The PDK used here is IHP SG13G2 with a modified .lib file: the timing, capacitance and power values were changed, while the .lef, .gds and wire RC files are unchanged. All results below are for the modified .lib, and differ from what the original PDK gives.

===== src/rtl/change_dispenser_pkg.sv =====
// Shared coin definitions for the vending machine payout path: denomination
// indices, cent values and the dispenser state encoding.
package change_dispenser_pkg;

    localparam int unsigned NUM_DENOMS = 5;

    localparam logic [2:0] IDX_NICKEL  = 3'd0;
    localparam logic [2:0] IDX_DIME    = 3'd1;
    localparam logic [2:0] IDX_QUARTER = 3'd2;
    localparam logic [2:0] IDX_HALF    = 3'd3;
    localparam logic [2:0] IDX_DOLLAR  = 3'd4;

    typedef enum logic [2:0] {
        ST_IDLE,
        ST_SELECT,
        ST_PULSE,
        ST_WAIT,
        ST_DONE,
        ST_FAULT
    } state_t;

    function automatic logic [12:0] coin_cents(input logic [2:0] idx);
        case (idx)
            IDX_NICKEL:  coin_cents = 13'd5;
            IDX_DIME:    coin_cents = 13'd10;
            IDX_QUARTER: coin_cents = 13'd25;
            IDX_HALF:    coin_cents = 13'd50;
            IDX_DOLLAR:  coin_cents = 13'd100;
            default:     coin_cents = 13'd0;
        endcase
    endfunction

endpackage


===== src/rtl/change_dispenser_timer.sv =====
// dispense_timer: loadable down-counter that parks at zero; shared by the
// eject pulse width and the drop-sense timeout.
module dispense_timer #(
    parameter int unsigned WIDTH = 8
) (
    input  logic             clk,
    input  logic             rst,
    input  logic             i_load,
    input  logic [WIDTH-1:0] i_load_value,
    input  logic             i_en,
    output logic             o_zero
);

    logic [WIDTH-1:0] r_count;

    always_ff @(posedge clk or posedge rst) begin
        if (rst) begin
            r_count <= '0;
        end else if (i_load) begin
            r_count <= i_load_value;
        end else if (i_en && (r_count != '0)) begin
            r_count <= r_count - WIDTH'(1);
        end
    end

    assign o_zero = (r_count == '0);

endmodule


===== src/rtl/change_dispenser.sv =====
// change_dispenser: pays out latched change counts largest coin first, one
// hopper eject pulse at a time, confirming each coin on its drop sensor.
module change_dispenser
    import change_dispenser_pkg::*;
#(
    parameter int unsigned PULSE_CYCLES   = 4,
    parameter int unsigned TIMEOUT_CYCLES = 64
) (
    input  logic        clk,
    input  logic        rst,
    input  logic        start,
    input  logic [4:0]  nickel_in,
    input  logic [4:0]  dime_in,
    input  logic [4:0]  quarter_in,
    input  logic [4:0]  half_dollar_in,
    input  logic [4:0]  dollar_in,
    input  logic [4:0]  drop_sense,
    input  logic        clear,
    output logic [4:0]  eject,
    output logic        busy,
    output logic        done,
    output logic        fault,
    output logic [2:0]  fault_code,
    output logic [12:0] paid_cents
);

    localparam int unsigned TMR_MAX = (PULSE_CYCLES > TIMEOUT_CYCLES) ? PULSE_CYCLES : TIMEOUT_CYCLES;
    localparam int unsigned TMR_W   = $clog2(TMR_MAX + 1);
    localparam logic [TMR_W-1:0] PULSE_LOAD   = TMR_W'(PULSE_CYCLES - 1);
    localparam logic [TMR_W-1:0] TIMEOUT_LOAD = TMR_W'(TIMEOUT_CYCLES - 1);

    state_t             r_state;
    state_t             w_next;
    logic [2:0]         r_cur;
    logic [4:0]         r_count [NUM_DENOMS];
    logic [2:0]         w_sel_idx;
    logic               w_sel_any;
    logic               w_drop;
    logic [4:0]         w_cur_onehot;
    logic               w_tmr_load;
    logic [TMR_W-1:0]   w_tmr_value;
    logic               w_tmr_en;
    logic               w_tmr_zero;
    logic [4:0]         r_eject;
    logic               r_busy;
    logic               r_done;
    logic               r_fault;
    logic [2:0]         r_fault_code;
    logic [12:0]        r_paid;

    dispense_timer #(.WIDTH(TMR_W)) u_timer (
        .clk          (clk),
        .rst          (rst),
        .i_load       (w_tmr_load),
        .i_load_value (w_tmr_value),
        .i_en         (w_tmr_en),
        .o_zero       (w_tmr_zero)
    );

    // Priority encoder: ascending scan, so the highest nonzero index wins.
    always_comb begin
        w_sel_idx = '0;
        w_sel_any = 1'b0;
        for (int unsigned i = 0; i < NUM_DENOMS; i++) begin
            if (r_count[i] != '0) begin
                w_sel_idx = 3'(i);
                w_sel_any = 1'b1;
            end
        end
    end

    assign w_drop       = ((r_state == ST_PULSE) || (r_state == ST_WAIT)) && drop_sense[r_cur];
    assign w_cur_onehot = 5'b00001 << r_cur;

    always_comb begin
        w_next      = r_state;
        w_tmr_load  = 1'b0;
        w_tmr_value = '0;
        w_tmr_en    = 1'b0;
        case (r_state)
            ST_IDLE:   if (start) w_next = ST_SELECT;
            ST_SELECT: begin
                w_tmr_load  = 1'b1;
                w_tmr_value = PULSE_LOAD;
                w_next      = w_sel_any ? ST_PULSE : ST_DONE;
            end
            ST_PULSE: begin
                if (w_drop) begin
                    w_next = ST_SELECT;
                end else if (w_tmr_zero) begin
                    w_next      = ST_WAIT;
                    w_tmr_load  = 1'b1;
                    w_tmr_value = TIMEOUT_LOAD;
                end else begin
                    w_tmr_en = 1'b1;
                end
            end
            ST_WAIT: begin
                if (w_drop)          w_next = ST_SELECT;
                else if (w_tmr_zero) w_next = ST_FAULT;
                else                 w_tmr_en = 1'b1;
            end
            ST_DONE:   w_next = ST_IDLE;
            ST_FAULT:  if (clear) w_next = ST_IDLE;
            default:   w_next = ST_IDLE;
        endcase
    end

    // Outputs are registered from the current state, so each trails its state by one edge.
    always_ff @(posedge clk or posedge rst) begin
        if (rst) begin
            r_state      <= ST_IDLE;
            r_cur        <= '0;
            r_eject      <= '0;
            r_busy       <= 1'b0;
            r_done       <= 1'b0;
            r_fault      <= 1'b0;
            r_fault_code <= '0;
            r_paid       <= '0;
            for (int unsigned i = 0; i < NUM_DENOMS; i++) r_count[i] <= '0;
        end else begin
            r_state <= w_next;
            r_eject <= ((r_state == ST_PULSE) && !w_drop) ? w_cur_onehot : '0;
            r_busy  <= ((r_state == ST_IDLE) && start) || (r_state == ST_SELECT) ||
                       (r_state == ST_PULSE) || (r_state == ST_WAIT);
            r_done  <= (r_state == ST_DONE);
            r_fault <= (r_state == ST_FAULT) && !clear;
            if (r_state == ST_FAULT) r_fault_code <= r_cur;
            if ((r_state == ST_IDLE) && start) begin
                r_count[IDX_NICKEL]  <= nickel_in;
                r_count[IDX_DIME]    <= dime_in;
                r_count[IDX_QUARTER] <= quarter_in;
                r_count[IDX_HALF]    <= half_dollar_in;
                r_count[IDX_DOLLAR]  <= dollar_in;
                r_paid               <= '0;
            end
            if ((r_state == ST_SELECT) && w_sel_any) r_cur <= w_sel_idx;
            if (w_drop) begin
                r_count[r_cur] <= r_count[r_cur] - 5'd1;
                r_paid         <= r_paid + coin_cents(r_cur);
            end
        end
    end

    assign eject      = r_eject;
    assign busy       = r_busy;
    assign done       = r_done;
    assign fault      = r_fault;
    assign fault_code = r_fault_code;
    assign paid_cents = r_paid;

endmodule

===== config.mk =====
export PLATFORM = ihp-sg13g2
export DESIGN_NAME = change_dispenser
export DESIGN_NICKNAME = d
export VERILOG_FILES = /design/src/rtl/change_dispenser_pkg.sv /design/src/rtl/change_dispenser_timer.sv /design/src/rtl/change_dispenser.sv
export SDC_FILE = /design/constraint.sdc
export NUM_CORES = 1
export LEC_CHECK = 0
export ABC_CLOCK_PERIOD_IN_PS = 2500
export BUFFER_PORTS_ARGS = -buffer_cell sg13g2_buf_2
export CAP_MARGIN = 20
export CORE_MARGIN = 20
export CORE_UTILIZATION = 50
export DETAILED_ROUTE_END_ITERATION = 10
export LIB_FILES = /design/modified/sg13g2_stdcell_typ_1p20V_25C.lib
export PLACE_DENSITY = 0.72
export SETUP_SLACK_MARGIN = 0.2
export SLEW_MARGIN = 20
export SYNTH_ARGS = -nofsm -noshare
export SYNTH_HDL_FRONTEND = slang
export SYNTH_SLANG_ARGS = --single-unit
export TNS_END_PERCENT = 5

===== constraint.sdc =====
create_clock -name clk -period 2.5 [get_ports clk]
set_input_delay 0.5 -clock clk [delete_from_list [all_inputs] [get_ports clk]]
set_output_delay 0.5 -clock clk [all_outputs]
set_load 0.02 [all_outputs]

===== ihp-sg13g2_excerpts/config.mk =====
# From ihp-sg13g2/config.mk (excerpt)
# A value set with ?= is a default, which the design's own settings replace.
export DONT_USE_CELLS += \
sg13g2_lgcp_1 \
sg13g2_sighold \
sg13g2_slgcp_1 \
sg13g2_dfrbp_2
export IO_PLACER_V ?= Metal2
export IO_PLACER_H ?= Metal3
export CORE_MARGIN ?= 17.5
export PLACE_DENSITY ?= 0.65
export MIN_ROUTING_LAYER    ?= Metal2
export MAX_ROUTING_LAYER    ?= Metal5

===== ihp-sg13g2_excerpts/tech.lef =====
# From ihp-sg13g2/lef/sg13g2_tech.lef (excerpt)
LAYER Metal1
  TYPE ROUTING ;
  DIRECTION HORIZONTAL ;
  PITCH 0.42 ;
  WIDTH 0.16 ;
END Metal1
LAYER Metal2
  TYPE ROUTING ;
  DIRECTION VERTICAL ;
  PITCH 0.48 ;
  WIDTH 0.20 ;
END Metal2
LAYER Metal3
  TYPE ROUTING ;
  DIRECTION HORIZONTAL ;
  PITCH 0.42 ;
  WIDTH 0.20 ;
END Metal3
LAYER Metal4
  TYPE ROUTING ;
  DIRECTION VERTICAL ;
  PITCH 0.48 ;
  WIDTH 0.20 ;
END Metal4
LAYER Metal5
  TYPE ROUTING ;
  DIRECTION HORIZONTAL ;
  PITCH 0.42 ;
  WIDTH 0.20 ;
END Metal5
# From ihp-sg13g2/lef/sg13g2_stdcell.lef (excerpt)
SITE CoreSite
  CLASS CORE ;
  SIZE 0.48 BY 3.78 ;
END CoreSite

===== ihp-sg13g2_excerpts/setRC.tcl =====
# From ihp-sg13g2/setRC.tcl (excerpt)
# kohm/um and pF/um, for estimates until the routed wires are extracted.
set_layer_rc -layer Metal2 -resistance 2.53519E-03 -capacitance 1.69121E-04
set_layer_rc -layer Metal3 -resistance 1.54329E-03 -capacitance 1.82832E-04
set_layer_rc -layer Metal4 -resistance 6.31424E-04 -capacitance 1.66454E-04
set_layer_rc -layer Metal5 -resistance 6.84051E-04 -capacitance 8.57431E-05
set_wire_rc -signal -resistance 2.07259E-03 -capacitance 1.73072E-04
set_wire_rc -clock -resistance 2.48603E-03 -capacitance 1.44812E-04

===== ihp-sg13g2_excerpts/modified/cells.lib =====
/* Modified .lib (not the original IHP SG13G2 values) */
/* Excerpt of the modified library that the flow read. Cells: for some kinds of gate, the type with
   the most instances after synthesis of the first run. Some cells of the worst setup path after
   synthesis of the first run are included. Some of that path's arcs have their delay table, with
   only the index points near the path's slews and loads. Of an arc's conditions, only those that
   set its delay on the path are kept. Further tables are examples, with their first few index
   points only. Everything else is left out. */
/* /design/modified/sg13g2_stdcell_typ_1p20V_25C.lib (modified) */
library (sg13g2_stdcell_typ_1p20V_25C) {
  delay_model : table_lookup;
  capacitive_load_unit (1,pf);
  leakage_power_unit : "1pW";
  time_unit : "1ns";
  voltage_unit : "1V";
  nom_voltage : 1.2;
  power_lut_template (POWER_7x7ds1) {
    variable_1 : input_transition_time;
    variable_2 : total_output_net_capacitance;
  }
  lu_table_template (TIMING_DELAY_7x7ds1) {
    variable_1 : input_net_transition;
    variable_2 : total_output_net_capacitance;
  }
  power_lut_template (passive_POWER_7x1ds1) {
    variable_1 : input_transition_time;
  }
  cell (sg13g2_a22oi_1) {
    area : 10.8486;
    cell_leakage_power : 234.682;
    pin (Y) {
      direction : "output";
      function : "!((A1*A2)+(B1*B2))";
      timing () {
        related_pin : "A2";
        timing_sense : negative_unate;
        timing_type : combinational;
        when : "(A1 * B1)";
        cell_rise (TIMING_DELAY_7x7ds1) {
          index_1 ("0.0186, 0.0966");
          index_2 ("0.001, 0.0234, 0.039");
          values ( \
            "0.0484992, 0.151814, 0.222497", \
            "0.0722354, 0.178501, 0.249621" \
          );
        }
      }
    }
    pin (A1) {
      direction : "input";
      capacitance : 0.00313465;
      rise_capacitance : 0.00311138;
      fall_capacitance : 0.00315792;
    }
    pin (A2) {
      direction : "input";
      capacitance : 0.00312665;
      rise_capacitance : 0.00317853;
      fall_capacitance : 0.00307477;
    }
    pin (B1) {
      direction : "input";
      capacitance : 0.00306825;
      rise_capacitance : 0.0032068;
      fall_capacitance : 0.00292971;
    }
    pin (B2) {
      direction : "input";
      capacitance : 0.00304554;
      rise_capacitance : 0.00310958;
      fall_capacitance : 0.00298152;
    }
  }
  cell (sg13g2_and2_1) {
    area : 9.072;
    cell_leakage_power : 185.774;
    pin (X) {
      direction : "output";
      function : "(A*B)";
      timing () {
        related_pin : "A";
        timing_sense : positive_unate;
        timing_type : combinational;
        cell_rise (TIMING_DELAY_7x7ds1) {
          index_1 ("0.0186, 0.0966");
          index_2 ("0.001, 0.0234");
          values ( \
            "0.051712, 0.105364", \
            "0.07682, 0.131231" \
          );
        }
      }
    }
    pin (A) {
      direction : "input";
      capacitance : 0.00233916;
      rise_capacitance : 0.00234082;
      fall_capacitance : 0.00233748;
    }
    pin (B) {
      direction : "input";
      capacitance : 0.00233323;
      rise_capacitance : 0.00238234;
      fall_capacitance : 0.00228412;
    }
  }
  cell (sg13g2_buf_1) {
    area : 7.2576;
    cell_leakage_power : 151.134;
    pin (X) {
      direction : "output";
      function : "A";
      timing () {
        related_pin : "A";
        timing_sense : positive_unate;
        timing_type : combinational;
        cell_fall (TIMING_DELAY_7x7ds1) {
          index_1 ("0.0186, 0.0966, 0.174");
          index_2 ("0.001, 0.0234");
          values ( \
            "0.0379428, 0.0776815", \
            "0.0615465, 0.102338", \
            "0.0759031, 0.117694" \
          );
        }
      }
    }
    pin (A) {
      direction : "input";
      capacitance : 0.00235393;
      rise_capacitance : 0.00238444;
      fall_capacitance : 0.00232341;
    }
  }
  cell (sg13g2_dfrbpq_1) {
    area : 48.9888;
    cell_leakage_power : 735.143;
    pin (Q) {
      direction : "output";
      function : "IQ";
      timing () {
        related_pin : "CLK";
        timing_sense : non_unate;
        timing_type : rising_edge;
        cell_rise (TIMING_DELAY_7x7ds1) {
          index_1 ("0.0186, 0.0966");
          index_2 ("0.001, 0.0234");
          values ( \
            "0.10004, 0.141796", \
            "0.124085, 0.166209" \
          );
        }
      }
    }
    pin (CLK) {
      direction : "input";
      capacitance : 0.00216035;
      rise_capacitance : 0.00231609;
      fall_capacitance : 0.00197865;
      internal_power () {
        rise_power (passive_POWER_7x1ds1) {
          index_1 ("0.0186, 0.0966, 0.174");
          values ( \
            "0.0129248, 0.0124728, 0.0125037" \
          );
        }
      }
    }
    pin (D) {
      direction : "input";
      capacitance : 0.0011073;
      rise_capacitance : 0.00109943;
      fall_capacitance : 0.00111518;
    }
    pin (RESET_B) {
      direction : "input";
      capacitance : 0.00396759;
      rise_capacitance : 0.00397534;
      fall_capacitance : 0.00396114;
    }
    ff (IQ,IQN) {
      clear : "RESET_B'";
      clocked_on : "CLK";
      next_state : "D";
    }
  }
  cell (sg13g2_inv_1) {
    area : 5.4432;
    cell_leakage_power : 93.2447;
    pin (Y) {
      direction : "output";
      function : "!(A)";
      timing () {
        related_pin : "A";
        timing_sense : negative_unate;
        timing_type : combinational;
        cell_rise (TIMING_DELAY_7x7ds1) {
          index_1 ("0.0186, 0.0966, 0.174");
          index_2 ("0.001, 0.0234");
          values ( \
            "0.0191252, 0.0789541", \
            "0.0370451, 0.118462", \
            "0.0459971, 0.149758" \
          );
        }
      }
    }
    pin (A) {
      direction : "input";
      capacitance : 0.00226529;
      rise_capacitance : 0.00230617;
      fall_capacitance : 0.00222441;
    }
  }
  cell (sg13g2_mux2_1) {
    area : 18.144;
    cell_leakage_power : 337.484;
    pin (X) {
      direction : "output";
      function : "(!S*A0)+(S*A1)";
      timing () {
        related_pin : "A0";
        timing_sense : positive_unate;
        timing_type : combinational;
        cell_fall (TIMING_DELAY_7x7ds1) {
          index_1 ("0.0186, 0.0966");
          index_2 ("0.001, 0.0234");
          values ( \
            "0.0971854, 0.171616", \
            "0.128783, 0.204304" \
          );
        }
      }
      internal_power () {
        related_pin : "S";
        rise_power (POWER_7x7ds1) {
          index_1 ("0.0186, 0.0966");
          index_2 ("0.001, 0.0234");
          values ( \
            "0.00571837, 0.00595814", \
            "0.00566082, 0.00588844" \
          );
        }
      }
    }
    pin (A0) {
      direction : "input";
      capacitance : 0.00247469;
      rise_capacitance : 0.00251248;
      fall_capacitance : 0.00243689;
    }
    pin (A1) {
      direction : "input";
      capacitance : 0.0025673;
      rise_capacitance : 0.00260494;
      fall_capacitance : 0.00252966;
    }
    pin (S) {
      direction : "input";
      capacitance : 0.00449478;
      rise_capacitance : 0.00453597;
      fall_capacitance : 0.00445359;
    }
  }
  cell (sg13g2_nand2_1) {
    area : 7.2576;
    cell_leakage_power : 101.557;
    pin (Y) {
      direction : "output";
      function : "!(A*B)";
      timing () {
        related_pin : "A";
        timing_sense : negative_unate;
        timing_type : combinational;
        cell_rise (TIMING_DELAY_7x7ds1) {
          index_1 ("0.0186, 0.0966");
          index_2 ("0.001, 0.0234");
          values ( \
            "0.0231724, 0.0885975", \
            "0.0445797, 0.132103" \
          );
        }
      }
      internal_power () {
        related_pin : "B";
        rise_power (POWER_7x7ds1) {
          index_1 ("0.0186, 0.0966");
          index_2 ("0.001, 0.0234, 0.039");
          values ( \
            "0.00203324, 0.00218702, 0.0021613", \
            "0.00187423, 0.00204513, 0.00205055" \
          );
        }
      }
    }
    pin (A) {
      direction : "input";
      capacitance : 0.00216445;
      rise_capacitance : 0.00219573;
      fall_capacitance : 0.00213317;
    }
    pin (B) {
      direction : "input";
      capacitance : 0.00223359;
      rise_capacitance : 0.00232202;
      fall_capacitance : 0.00214515;
    }
  }
  cell (sg13g2_nor2_1) {
    area : 7.2576;
    cell_leakage_power : 82.9235;
    pin (Y) {
      direction : "output";
      function : "!(A+B)";
      timing () {
        related_pin : "B";
        timing_sense : negative_unate;
        timing_type : combinational;
        cell_rise (TIMING_DELAY_7x7ds1) {
          index_1 ("0.0186, 0.0966");
          index_2 ("0.001, 0.0234");
          values ( \
            "0.0237473, 0.112482", \
            "0.0390733, 0.136136" \
          );
        }
      }
    }
    pin (A) {
      direction : "input";
      capacitance : 0.00218929;
      rise_capacitance : 0.00216877;
      fall_capacitance : 0.00220981;
    }
    pin (B) {
      direction : "input";
      capacitance : 0.00210172;
      rise_capacitance : 0.00215479;
      fall_capacitance : 0.00204864;
    }
  }
  cell (sg13g2_o21ai_1) {
    area : 9.072;
    cell_leakage_power : 126.64;
    pin (Y) {
      direction : "output";
      function : "!((A1+A2)*B1)";
      timing () {
        related_pin : "A2";
        timing_sense : negative_unate;
        timing_type : combinational;
        cell_fall (TIMING_DELAY_7x7ds1) {
          index_1 ("0.0186, 0.0966");
          index_2 ("0.001, 0.0234, 0.039");
          values ( \
            "0.0302782, 0.102928, 0.152352", \
            "0.0481755, 0.129931, 0.179993" \
          );
        }
      }
    }
    pin (A1) {
      direction : "input";
      capacitance : 0.00350641;
      rise_capacitance : 0.00360275;
      fall_capacitance : 0.00341008;
    }
    pin (A2) {
      direction : "input";
      capacitance : 0.00347422;
      rise_capacitance : 0.00366864;
      fall_capacitance : 0.00327981;
    }
    pin (B1) {
      direction : "input";
      capacitance : 0.00333802;
      rise_capacitance : 0.0034316;
      fall_capacitance : 0.00324443;
    }
  }
  cell (sg13g2_or2_1) {
    area : 9.072;
    cell_leakage_power : 136.725;
    pin (X) {
      direction : "output";
      function : "(A+B)";
      timing () {
        related_pin : "B";
        timing_sense : positive_unate;
        timing_type : combinational;
        cell_fall (TIMING_DELAY_7x7ds1) {
          index_1 ("0.0186, 0.0966");
          index_2 ("0.001, 0.0234");
          values ( \
            "0.0799952, 0.140239", \
            "0.109719, 0.170768" \
          );
        }
      }
    }
    pin (A) {
      direction : "input";
      capacitance : 0.0025675;
      rise_capacitance : 0.00255767;
      fall_capacitance : 0.00257732;
    }
    pin (B) {
      direction : "input";
      capacitance : 0.002389;
      rise_capacitance : 0.00244292;
      fall_capacitance : 0.00233508;
    }
  }
  cell (sg13g2_xor2_1) {
    area : 14.5152;
    cell_leakage_power : 340.063;
    pin (X) {
      direction : "output";
      function : "(A^B)";
      timing () {
        related_pin : "B";
        timing_sense : positive_unate;
        timing_type : combinational;
        when : "!A";
        cell_fall (TIMING_DELAY_7x7ds1) {
          index_1 ("0.0186, 0.0966");
          index_2 ("0.001, 0.0234, 0.039");
          values ( \
            "0.0680102, 0.119176, 0.148736", \
            "0.0942295, 0.146609, 0.176422" \
          );
        }
      }
    }
    pin (A) {
      direction : "input";
      capacitance : 0.0042515;
      rise_capacitance : 0.0043021;
      fall_capacitance : 0.00420089;
    }
    pin (B) {
      direction : "input";
      capacitance : 0.00380035;
      rise_capacitance : 0.00386041;
      fall_capacitance : 0.00374029;
    }
  }
}

Results with the modified .lib:
# --- Cells and area after synthesis of the first run, for the excerpt's cell types ---
synth_cell_usage:
  columns: ["cell", "n", "area_um2"]
  rows:
  - ["dfrbpq_1", 62, 3037.3]
  - ["mux2_1", 56, 1016.1]
  - ["nand2_1", 40, 290.3]
  - ["o21ai_1", 25, 226.8]
  - ["nor2_1", 23, 166.9]
  - ["buf_1", 20, 145.2]
  - ["a22oi_1", 17, 184.4]
  - ["inv_1", 14, 76.2]
  - ["and2_1", 10, 90.7]
  - ["or2_1", 8, 72.6]
  - ["xor2_1", 5, 72.6]
  - ["other types (26)", 122, 1429.7]
  - ["all cells", 402, 6808.8]

# --- Slew, load and delay along the worst setup path after synthesis of the first run ---
# No wires, ideal clock.
synth_path_start:
  path_kind: "in2reg"
  port_arrival_ns: 0.5000
synth_path_arcs:
  columns: ["cell", "pins", "edges", "in_slew_ns", "fanout", "load_pF", "arc_delay_ns"]
  rows:
  - ["mux2_1", "A0 -> X", "fall -> fall", 0.0000, 1, 0.0031, 0.0965]
  - ["a22oi_1", "A2 -> Y", "fall -> rise", 0.0350, 1, 0.0037, 0.0659]
  - ["o21ai_1", "A2 -> Y", "rise -> fall", 0.0567, 5, 0.0114, 0.0748]
  - ["or3_1", "B -> X", "fall -> fall", 0.0652, 1, 0.0023, 0.1389]
  - ["buf_1", "A -> X", "fall -> fall", 0.0301, 5, 0.0119, 0.0608]
  - ["or3_1", "C -> X", "fall -> fall", 0.0334, 3, 0.0076, 0.1302]
  - ["or2_1", "B -> X", "fall -> fall", 0.0446, 2, 0.0059, 0.1031]
  - ["xor2_1", "B -> X", "fall -> fall", 0.0341, 1, 0.0020, 0.0756]
  - ["nor2_1", "B -> Y", "fall -> rise", 0.0306, 1, 0.0011, 0.0265]
synth_path_end:
  arrival_ns: 1.2723
  required_ns: 2.4259
  setup_slack_ns: 1.1535

Results with the modified .lib:
==> results.sh, run 1 <==
export IMPL_outcome="complete, but fails checks"
export IMPL_failed_checks="max-fanout violations"
export IMPL_hold_worst_slack_ns=0.187
export IMPL_syn_area_mm2=0.00681
export IMPL_post_cts_resized=0
export IMPL_metal3_length_um=5930
export IMPL_power_density_cell_area_mw_per_mm2=622
export IMPL_grt_setup_unrepaired="no"
export IMPL_worstPathArrival_ns=1.76
export IMPL_drt_drc_violations_left=0
export IMPL_global_route_overflow_total=0
export IMPL_stdcell_area_mm2=0.00762
export IMPL_number_of_global_route_vias_before_repair=3106
export IMPL_h_tree_depth=4
export IMPL_timing_final_max_slew_violations=0
export IMPL_yosys_warnings=1
export IMPL_fillerInstances=712
export IMPL_antenna_violations_before_repair=0
export IMPL_grtUsageTotal_pct=7.31
export IMPL_synth_top_area_share_pct=44.6
export IMPL_floorplan_die_area_mm2=0.0246
export IMPL_finalWirelength_um=12900
export IMPL_synth_seq_area_share_pct=44.6
export IMPL_final_hold_vios=0
export IMPL_crit_path_max_fanout=8
export IMPL_drv_fanout=1
export IMPL_final_net_count=513
export IMPL_dp_cells=460
export IMPL_critPathRequiredTime_ns=2.66
export IMPL_utilization_pct=57.8
export IMPL_synthDominantAreaCellType="sg13g2_dfrbpq_1"
export IMPL_std_cell_rows=30
export IMPL_highest_signal_layer="Metal4"
export IMPL_skew_ns=0.00492
export IMPL_hp_start="u_timer.r_count[6]$_DFFE_PP0P_"
export IMPL_synth_ff_type="sg13g2_dfrbpq_1"
export IMPL_die_width_um=157
export IMPL_placement_io_buffers=57
export IMPL_max_cap_violations=0
export IMPL_hold_buffers=0
export IMPL_grt_max_degree=17
export IMPL_netlist_instances=402
export IMPL_slew_of_the_pin_with_the_lowest_slew_margin_ns=0.380
export IMPL_fin_cells=479
export IMPL_clk_path_buf_depth=2
export IMPL_peakVddDrop_v=0.00624
export IMPL_via_per_inst=6.50
export IMPL_hold_path_class="reg2reg"
export IMPL_ys_seq_elements=62
export IMPL_r2r_start="r_cur[1]$_DFFE_PP0P_"
export IMPL_yosysUniqueCellTypes=37
export IMPL_synth_top_cells_by_area="sg13g2_dfrbpq_1, sg13g2_mux2_1, sg13g2_nand2_1"
export IMPL_path_class="reg2reg"
export IMPL_die_h_um=157
export IMPL_setup_viol=0
export IMPL_dr_pass1_iters=4
export IMPL_hpwl_um=10100
export IMPL_cts_inserted_buffers=17
export IMPL_placed_cell_area_mm2=0.00722
export IMPL_drive_above_1_share_pct=17.5
export IMPL_boundaryPins=58
export IMPL_final_period_minus_worst_setup_slack_ns=1.60
export IMPL_antenna_cells=0
export IMPL_timing_critical_path_slowest_cell_delay_ns=0.31
export IMPL_placeableCoreArea_mm2=0.0132
export IMPL_initial_utilization_pct=51.7
export IMPL_clk_pin_slew_ns=0.02
export IMPL_routedWlPerCell_um=27.0
export IMPL_setup_tns_ns=0
export IMPL_fin_crit_sh_pct=64.0
export IMPL_cts_sinks=62
export IMPL_worst_setup_path_start_kind="register"
export IMPL_p_leak_nw=497
export IMPL_metal2_length_um=6470
export IMPL_first_pass_grt_wire_length_um=20100
export IMPL_post_cts_setup_buffers=0
export IMPL_postRouteAntennaNets=0
export IMPL_worstSkewPairLatency_ns=0.24
export IMPL_root_buffer="sg13g2_buf_4"
export IMPL_slew_limit_headroom_pct=84.8
export IMPL_via_count=3115
export IMPL_worstSetupStartpoint="r_cur[1]$_DFFE_PP0P_"
export IMPL_critPathCaptureType="register"
export IMPL_metal4_length_um=537
export IMPL_cts_tree="built"
export IMPL_syn_nets=436
export IMPL_area_growth_synth_to_final_pct=11.9
export IMPL_syn_area_per_cell_um2=16.9
export IMPL_max_clock_freq_mhz=625
export IMPL_post_synth_top_count_cell="sg13g2_dfrbpq_1"
export IMPL_synth_common_cells="sg13g2_dfrbpq_1, sg13g2_mux2_1, sg13g2_nand2_1"
export IMPL_dr_first_iter_drc_count=178
export IMPL_gp_congestion=0.502
export IMPL_worstPathCellList="buf_1 > buf_1 > nand2b_1 > nand4_1 > a21oi_2 > or2_1 > a21oi_2 > nor4_2 > nand4_1 > mux2_1"
export IMPL_tapCellCount=0
export IMPL_cpMaxStageDelayCell="sg13g2_nand4_1"
[final timing paths]
kind                       cells after the start                        endpoint  slack (ns)
max                                           10      paid_cents[12]$_DFFE_PP0P_        0.90
min                                            2  u_timer.r_count[6]$_DFFE_PP0P_        0.19
max reg2reg                                   10      paid_cents[12]$_DFFE_PP0P_        0.90
min reg2reg                                    2  u_timer.r_count[6]$_DFFE_PP0P_        0.19
max in group asynchronous                      5       paid_cents[3]$_DFFE_PP0P_        1.53
min in group asynchronous                      2           r_count[21]$_DFF_PP0_        0.48
[stage by stage]
step                setup WS [ns]  total power, W
floorplan                    1.13         0.00367
global placement            0.841         0.00409
detailed placement          0.828         0.00413
CTS                         0.899         0.00476
global route                0.786         0.00500
finish                      0.899         0.00474
[metal layers]
metal   GRT usage (%)  vias up
Metal1              -     1614
Metal2           18.1     1396
Metal3           11.7      105
Metal4          0.189        0
Metal5              0        -
[critical path: cells and delay by family (launching register included)]
kind | cells | cell delay [ns]
buffers and inverters | 2 | 0.22
AND/OR/NAND/NOR | 5 | 0.79
AO/OA/AOI/OAI | 2 | 0.20
multiplexers | 1 | 0.16
flip-flops | 1 | 0.15
[power breakdown]
group | internal, W | switching (W)
clock | 0.000364 | 0.000254
combinational | 0.000689 | 0.00103
sequential | 0.00220 | 0.000202
total | 0.00325 | 0.00149
[cells in the final DEF, fill, tap and decap left out, types with 8 or more instances in the layout]
master           netlist  final
sg13g2_nor2_1         23     23
sg13g2_buf_8           4     16
sg13g2_nand2_1        40     40
sg13g2_inv_1          14     16
sg13g2_and2_1         10     10
sg13g2_dfrbpq_1       62     62
sg13g2_o21ai_1        25     25
sg13g2_nor4_1         11     11
sg13g2_buf_2           4     57
sg13g2_nand2b_1       14     14
sg13g2_or2_1           8      8
sg13g2_mux2_1         56     56
sg13g2_nand3_1        11     11
sg13g2_a21oi_1        17     17
sg13g2_a21o_1         11     11
sg13g2_a22oi_1        17     17
sg13g2_buf_1          20     31
sg13g2_nor3_1         12     12
[flip-flops by register name, indices dropped and copies added, names as in the netlist]
register,flops
paid_cents,13
busy,1
u_timer.r_count,7
r_count,25
r_cur,3
r_state,3
eject,5
fault_code,3
fault,1
done,1
[area by class of cell]
type                       count  area (µm²)  share of cell area, %
inverter                      15        83.5                   1.10
sequential                    62        3040                   39.9
clock inverter                 2        10.9                  0.143
timing repair buffer          88         742                   9.74
multi-input combinational    295        3350                   44.0
clock buffer                  17         392                   5.14
[cell families (layout without fill, tap and decap cells)]
group / Yosys count / in the layout / share of synthesized area (%)
muxes: 58 / 58 / 16.0
DFF: 62 / 62 / 44.6
buffers and inverters: 45 / 122 / 6.16
AOI/OAI and AO/OA: 73 / 73 / 11.0
xor gates and xnor gates: 9 / 9 / 1.92
and+or+nand+nor: 155 / 155 / 20.3
(Power assumes the default switching activity.)
==> inputs of run 2 (changes only) <==
ABC_AREA = 1   (was not set)
ABC_CLOCK_PERIOD_IN_PS = 1460   (was 2500)
PLACE_DENSITY = 0.76   (was 0.72)
clock period = 1.46 ns   (was 2.5 ns; I/O delays follow)
Results with the modified .lib:
==> results.sh, run 2 <==
export IMPL_postRouteAntennaNets=0
export IMPL_final_net_count=561
export IMPL_synth_compound_gate_area_share_pct=13.6
export IMPL_tapCellCount=0
export IMPL_failed_checks="max-fanout violations"
export IMPL_yosys_warnings=1
export IMPL_peakVddDrop_v=0.0154
export IMPL_share_clk_of_total_power_pct=14.1
export IMPL_number_of_global_route_vias_before_repair=3221
export IMPL_worst_hold_path_num_cells=2
export IMPL_die_h_um=152
export IMPL_dr_pass1_iters=4
export IMPL_yosysUniqueCellTypes=28
export IMPL_grtUsageTotal_pct=7.54
export IMPL_post_cts_setup_buffers=0
export IMPL_register_with_the_highest_flop_count="r_count"
export IMPL_most_common_cell_after_layout_fill_and_taps_aside="sg13g2_inv_1"
export IMPL_setup_tns_ns=0
export IMPL_worst_setup_path_start_kind="register"
export IMPL_finalWirelength_um=12400
export IMPL_dominant_combinational_cell_family_by_area_after_synthesis="simple AND/OR/NAND/NOR gates"
export IMPL_switching_share_pct=30.5
export IMPL_clk_pin_slew_ns=0.02
export IMPL_hold_buffers=0
export IMPL_antenna_cells=0
export IMPL_routedWlPerCell_um=23.6
export IMPL_yosys_mux_area_fraction_pct=0
export IMPL_critPathRequiredTime_ns=1.62
export IMPL_grt_max_degree=17
export IMPL_combPwrFrac_pct=31.1
export IMPL_netlist_instances=434
export IMPL_initial_utilization_pct=53.1
export IMPL_power_density_cell_area_mw_per_mm2=1030
export IMPL_rr_endpoint="paid_cents[12]$_DFFE_PP0P_"
export IMPL_setup_viol=0
export IMPL_boundaryPins=58
export IMPL_drv_fanout=1
export IMPL_reg2regPathDepth=14
export IMPL_synth_top_cells_by_area="sg13g2_dfrbpq_1, sg13g2_nor2_1, sg13g2_inv_1"
export IMPL_placeableCoreArea_mm2=0.0118
export IMPL_root_buffer="sg13g2_buf_4"
export IMPL_grt_setup_unrepaired="no"
export IMPL_final_period_minus_worst_setup_slack_ns=1.08
export IMPL_antenna_violations_before_repair=0
export IMPL_hold_worst_slack_ns=0.165
export IMPL_cts_tree="built"
export IMPL_drt_drc_violations_left=0
export IMPL_largest_register_ff_count=25
export IMPL_syn_nets=468
export IMPL_skew_ns=0.00535
export IMPL_hold_path_end="fault$_DFF_PP0_"
export IMPL_critPathCaptureType="register"
export IMPL_final_hold_vios=0
export IMPL_drive_above_1_share_pct=20.5
export IMPL_placement_io_buffers=57
export IMPL_global_route_overflow_total=0
export IMPL_setup_reg_to_reg_worst_slack_ns=0.38
export IMPL_worstPathArrival_ns=1.24
export IMPL_slew_limit_headroom_pct=89.2
export IMPL_int_power_w=0.00520
export IMPL_synth_common_cells="sg13g2_inv_1, sg13g2_nor2_1, sg13g2_dfrbpq_1"
export IMPL_via_count=3111
export IMPL_synth_ff_type="sg13g2_dfrbpq_1"
export IMPL_h_tree_depth=4
export IMPL_gp_congestion=0.539
export IMPL_synthDominantAreaCellType="sg13g2_dfrbpq_1"
export IMPL_totalPowerFinal_w=0.00748
export IMPL_synth_seq_area_share_pct=48.5
export IMPL_floorplan_die_area_mm2=0.0231
export IMPL_seq_power_share_pct=54.9
export IMPL_dp_cells=508
export IMPL_synth_simple_gate_area_share_pct=24.9
export IMPL_syn_area_per_cell_um2=14.4
export IMPL_crit_path_max_fanout=7
export IMPL_p_sw_w=0.00228
export IMPL_via_per_inst=5.90
export IMPL_p_leak_nw=403
export IMPL_fin_crit_sh_pct=74.1
export IMPL_max_cap_violations=0
export IMPL_path_class="reg2reg"
export IMPL_cts_inserted_buffers=17
export IMPL_hp_start="clear"
export IMPL_clk_path_buf_depth=2
export IMPL_ys_seq_elements=62
export IMPL_std_cell_rows=28
export IMPL_worstSkewPairLatency_ns=0.23
export IMPL_post_synth_top_count_cell="sg13g2_inv_1"
export IMPL_r2r_start="r_cur[1]$_DFFE_PP0P_"
export IMPL_synthesized_area_fraction_occupied_by_xor_and_xnor_cells_pct=3.48
export IMPL_post_cts_resized=0
export IMPL_hpwl_um=9960
export IMPL_fin_cells=527
export IMPL_cts_sinks=62
export IMPL_dr_first_iter_drc_count=158
export IMPL_syn_area_mm2=0.00626
export IMPL_max_clock_freq_mhz=925
export IMPL_timing_final_max_slew_violations=0
export IMPL_outcome="complete, but fails checks"
export IMPL_first_pass_grt_wire_length_um=19800
export IMPL_synth_top_area_share_pct=48.5
export IMPL_area_growth_synth_to_final_pct=16.4
export IMPL_slew_of_the_pin_with_the_lowest_slew_margin_ns=0.270
export IMPL_final_cell_mix="sg13g2_inv_1, sg13g2_nor2_1, sg13g2_dfrbpq_1, sg13g2_buf_2, sg13g2_a21oi_1"
export IMPL_die_width_um=152
export IMPL_hold_path_class="in2reg"
[run 2: cell count changes after synthesis, moves of 12 or more]
cell             delta
sg13g2_buf_1       -16
sg13g2_a21oi_1     +12
sg13g2_nand2_1     -24
sg13g2_nand2b_1    -13
sg13g2_nor2b_1     +16
sg13g2_nor2_1      +56
sg13g2_inv_1       +75
sg13g2_mux2_1      -56
[run 2: cells by family after synthesis]
family                 count (synthesis)
AND/OR/NAND/NOR                      175
buffers and inverters                100
AO/OA/AOI/OAI                         82
flip-flops                            62
XOR/XNOR                              15
[run 2: how the worst max path moves through the flow]
stage                                    start  cells after the start  slack [ns]                              to
after floorplan                            rst                      1        0.30                  busy$_DFF_PP0_
after global placement                   start                     10        0.39            r_count[9]$_DFF_PP0_
after detailed placement         drop_sense[1]                     11        0.37  u_timer.r_count[5]$_DFFE_PP0P_
after CTS                 r_cur[1]$_DFFE_PP0P_                     14        0.39      paid_cents[12]$_DFFE_PP0P_
after global routing      r_cur[1]$_DFFE_PP0P_                     15        0.25      paid_cents[11]$_DFFE_PP0P_
final                     r_cur[1]$_DFFE_PP0P_                     14        0.38      paid_cents[12]$_DFFE_PP0P_
[run 2: cell type report]
type	count	area [µm²]
Inverter	95	539
Fill cell	643	4500
Timing Repair Buffer	79	677
Sequential cell	62	3040
Clock inverter	2	10.9
Clock buffer	17	392
Multi-Input combinational cell	272	2630
[run 2: power by group through the flow]
| stage | Sequential [W] | Clock [W] | Combinational (W) |
|---|---|---|---|
| after global placement | 0.00410 | 0 | 0.00223 |
| after CTS | 0.00410 | 0.00108 | 0.00231 |
| final | 0.00410 | 0.00105 | 0.00233 |
| after global routing | 0.00416 | 0.00115 | 0.00263 |
| after detailed placement | 0.00412 | 0 | 0.00230 |
| after floorplan | 0.00409 | 0 | 0.00154 |
[run 2: critical path, stage by stage (launching register included)]
cell	delay (ns)
sg13g2_dfrbpq_1	0.16
sg13g2_nor2_2	0.06
sg13g2_inv_1	0.03
sg13g2_nor2_2	0.09
sg13g2_buf_1	0.10
sg13g2_nor2_1	0.04
sg13g2_xnor2_1	0.08
sg13g2_inv_1	0.04
sg13g2_nor3_2	0.08
sg13g2_nor2b_2	0.04
sg13g2_nor4_2	0.10
sg13g2_nand2_2	0.08
sg13g2_nor3_2	0.05
sg13g2_nor2_1	0.03
sg13g2_nor2_2	0.03
[run 2: metrics by stage]
stage	utilization [%]	setup WS, ns	cell area [µm²]
after floorplan	-	0.302	6260
after global placement	58.4	0.387	6890
after detailed placement	58.4	0.370	6890
after CTS	61.8	0.385	7290
after global routing	61.8	0.253	7290
final	61.8	0.379	7290
[run 2: routing by layer]
layer	track usage [%]	vias up	share of wire, %	routed length [µm]
Metal5	0	-	0.23	29
Metal4	0.295	4	4.0	500
Metal3	12.7	97	47	5810
Metal2	17.7	1378	49	6070
Metal1	-	1632	-	-
==> inputs of run 3 (changes only) <==
ABC_CLOCK_PERIOD_IN_PS = 1100   (was 1460)
PLACE_DENSITY = 0.73   (was 0.76)
clock period = 1.1 ns   (was 1.46 ns; I/O delays follow)
Results with the modified .lib:
==> results.sh, run 3 (synthesis results as in run 2) <==
export IMPL_clk_path_buf_depth=2
export IMPL_seq_power_share_pct=52.3
export IMPL_dr_pass1_iters=4
export IMPL_switching_share_pct=30.9
export IMPL_root_buffer="sg13g2_buf_4"
export IMPL_timing_critical_path_mode_cell="sg13g2_inv_1"
export IMPL_antenna_cells=0
export IMPL_fin_cells=566
export IMPL_slew_of_the_pin_with_the_lowest_slew_margin_ns=0.164
export IMPL_final_cell_mix="sg13g2_inv_1, sg13g2_nor2_1, sg13g2_buf_2, sg13g2_dfrbpq_1, sg13g2_buf_1"
export IMPL_peakVddDrop_v=0.0173
export IMPL_hold_buffers=0
export IMPL_grt_setup_unrepaired="yes"
export IMPL_worstPathCellList="nor2_1 > inv_1 > nor2_2 > a22oi_1 > and3_1 > nor2b_2 > inv_1 > nor2_1 > nor3_2 > buf_1 > buf_1 > a21oi_1 > inv_1"
export IMPL_h_tree_depth=4
export IMPL_placement_io_buffers=57
export IMPL_register_with_the_highest_flop_count="r_count"
export IMPL_p_sw_w=0.00323
export IMPL_area_growth_synth_to_final_pct=22.6
export IMPL_fin_crit_sh_pct=88.7
export IMPL_max_cap_violations=0
export IMPL_share_clk_of_total_power_pct=13.5
export IMPL_combPwrFrac_pct=34.2
export IMPL_worst_setup_path_start_kind="register"
export IMPL_power_density_cell_area_mw_per_mm2=1360
export IMPL_routedWlPerCell_um=22.6
export IMPL_hpwl_um=9690
export IMPL_die_h_um=152
export IMPL_initial_utilization_pct=53.1
export IMPL_timing_final_max_slew_violations=0
export IMPL_boundaryPins=58
export IMPL_slew_limit_headroom_pct=93.4
export IMPL_global_route_overflow_total=0
export IMPL_setup_viol=0
export IMPL_std_cell_rows=28
export IMPL_number_of_global_route_vias_before_repair=3208
export IMPL_critPathRequiredTime_ns=1.26
export IMPL_grtUsageTotal_pct=7.57
export IMPL_floorplan_die_area_mm2=0.0231
export IMPL_cts_inserted_buffers=17
export IMPL_crit_path_max_fanout=7
export IMPL_worstSkewPairLatency_ns=0.23
export IMPL_outcome="complete, but fails checks"
export IMPL_die_width_um=152
export IMPL_timing_critical_path_slowest_cell_delay_ns=0.14
export IMPL_drv_fanout=1
export IMPL_cp_endpoint="u_timer.r_count[5]$_DFFE_PP0P_"
export IMPL_gp_congestion=0.534
export IMPL_placeableCoreArea_mm2=0.0118
export IMPL_tapCellCount=0
export IMPL_critPathCaptureType="register"
export IMPL_worstPathArrival_ns=1.13
export IMPL_hold_path_class="in2reg"
export IMPL_final_hold_vios=0
export IMPL_failed_checks="max-fanout violations"
export IMPL_r2r_start="r_cur[0]$_DFFE_PP0P_"
export IMPL_p_leak_nw=386
export IMPL_antenna_violations_before_repair=0
export IMPL_via_count=3250
export IMPL_dp_cells=512
export IMPL_most_common_cell_after_layout_fill_and_taps_aside="sg13g2_inv_1"
export IMPL_cpMaxStageDelayCell="sg13g2_dfrbpq_2"
export IMPL_rr_endpoint="u_timer.r_count[5]$_DFFE_PP0P_"
export IMPL_drt_drc_violations_left=0
export IMPL_setup_tns_ns=0
export IMPL_reg2regPathDepth=13
export IMPL_cts_tree="built"
export IMPL_first_pass_grt_wire_length_um=20000
export IMPL_max_clock_freq_mhz=1030
export IMPL_setup_reg_to_reg_worst_slack_ns=0.12
export IMPL_path_class="reg2reg"
export IMPL_int_power_w=0.00723
export IMPL_clk_pin_slew_ns=0.02
export IMPL_dr_first_iter_drc_count=135
export IMPL_grt_max_degree=17
export IMPL_largest_register_ff_count=25
export IMPL_worstSetupStartpoint="r_cur[0]$_DFFE_PP0P_"
export IMPL_via_per_inst=5.74
export IMPL_postRouteAntennaNets=0
export IMPL_drive_above_1_share_pct=23.9
export IMPL_finalWirelength_um=12800
export IMPL_skew_ns=0.00429
export IMPL_final_period_minus_worst_setup_slack_ns=0.975
export IMPL_final_net_count=600
export IMPL_cts_sinks=62
run 3: metal layers:
layer   track usage (%)  vias to the layer above  wire (µm)
Metal5                0                        -          0
Metal4           0.0786                        0        504
Metal3             12.8                       97       5930
Metal2             18.0                     1443       6380
Metal1                -                     1710          -
run 3: worst min-delay path by stage:
stage,startpoint,to,slack (ns),depth (start not counted)
floorplan,r_state[1]$_DFFE_PP0P_,done$_DFF_PP0_,0.16,1
global placement,r_state[1]$_DFFE_PP0P_,done$_DFF_PP0_,0.17,1
detailed placement,u_timer.r_count[6]$_DFFE_PP0P_,u_timer.r_count[6]$_DFFE_PP0P_,0.18,2
CTS,clear,fault$_DFF_PP0_,0.07,2
global route,clear,fault$_DFF_PP0_,0.06,2
finish,clear,fault$_DFF_PP0_,0.08,2
run 3: timing repair:
item / in CTS / in global routing
pin swaps: 13 / 7
resized for setup: 8 / 6
setup buffers: 28 / 7
endpoints found under the setup margin: 44 / 48
run 3: final cells by class:
type / instances / area, µm²
clock buffer: 17 / 392
fill: 609 / 4110
sequential: 62 / 3040
inverter: 95 / 546
multi-input combinational: 272 / 2670
timing repair buffer: 118 / 1020
clock inverter: 2 / 10.9
run 3: power groups by stage:
| stage | combinational (W) | sequential, W | clock [W] |
|---|---|---|---|
| 3_3_place_gp | 0.00307 | 0.00546 | 0 |
| 6_report | 0.00358 | 0.00547 | 0.00141 |
| 2_1_floorplan | 0.00205 | 0.00543 | 0 |
| 5_1_grt | 0.00401 | 0.00554 | 0.00153 |
| 4_1_cts | 0.00340 | 0.00547 | 0.00144 |
| 3_5_place_dp | 0.00312 | 0.00547 | 0 |
run 3: through the flow:
| step | cell area [µm²] | setup WS (ns) | hold slack, ns | util (%) | power, W |
|---|---|---|---|---|---|
| after floorplan | 6260 | 0.243 | 0.159 | - | 0.00748 |
| after global placement | 6950 | 0.0979 | 0.174 | 59.0 | 0.00853 |
| after detailed placement | 6950 | 0.0645 | 0.177 | 59.0 | 0.00859 |
| after CTS | 7610 | 0.157 | 0.0750 | 64.5 | 0.0103 |
| after global routing | 7680 | 0.0529 | 0.0638 | 65.1 | 0.0111 |
| final | 7680 | 0.125 | 0.0788 | 65.1 | 0.0105 |
run 3: worst max-delay path: cells and delay by family (launching register included):
kind	cells	cell delay [ns]
buffers and inverters	5	0.23
AO/OA/AOI/OAI	2	0.11
AND/OR/NAND/NOR	6	0.44
flip-flops	1	0.14
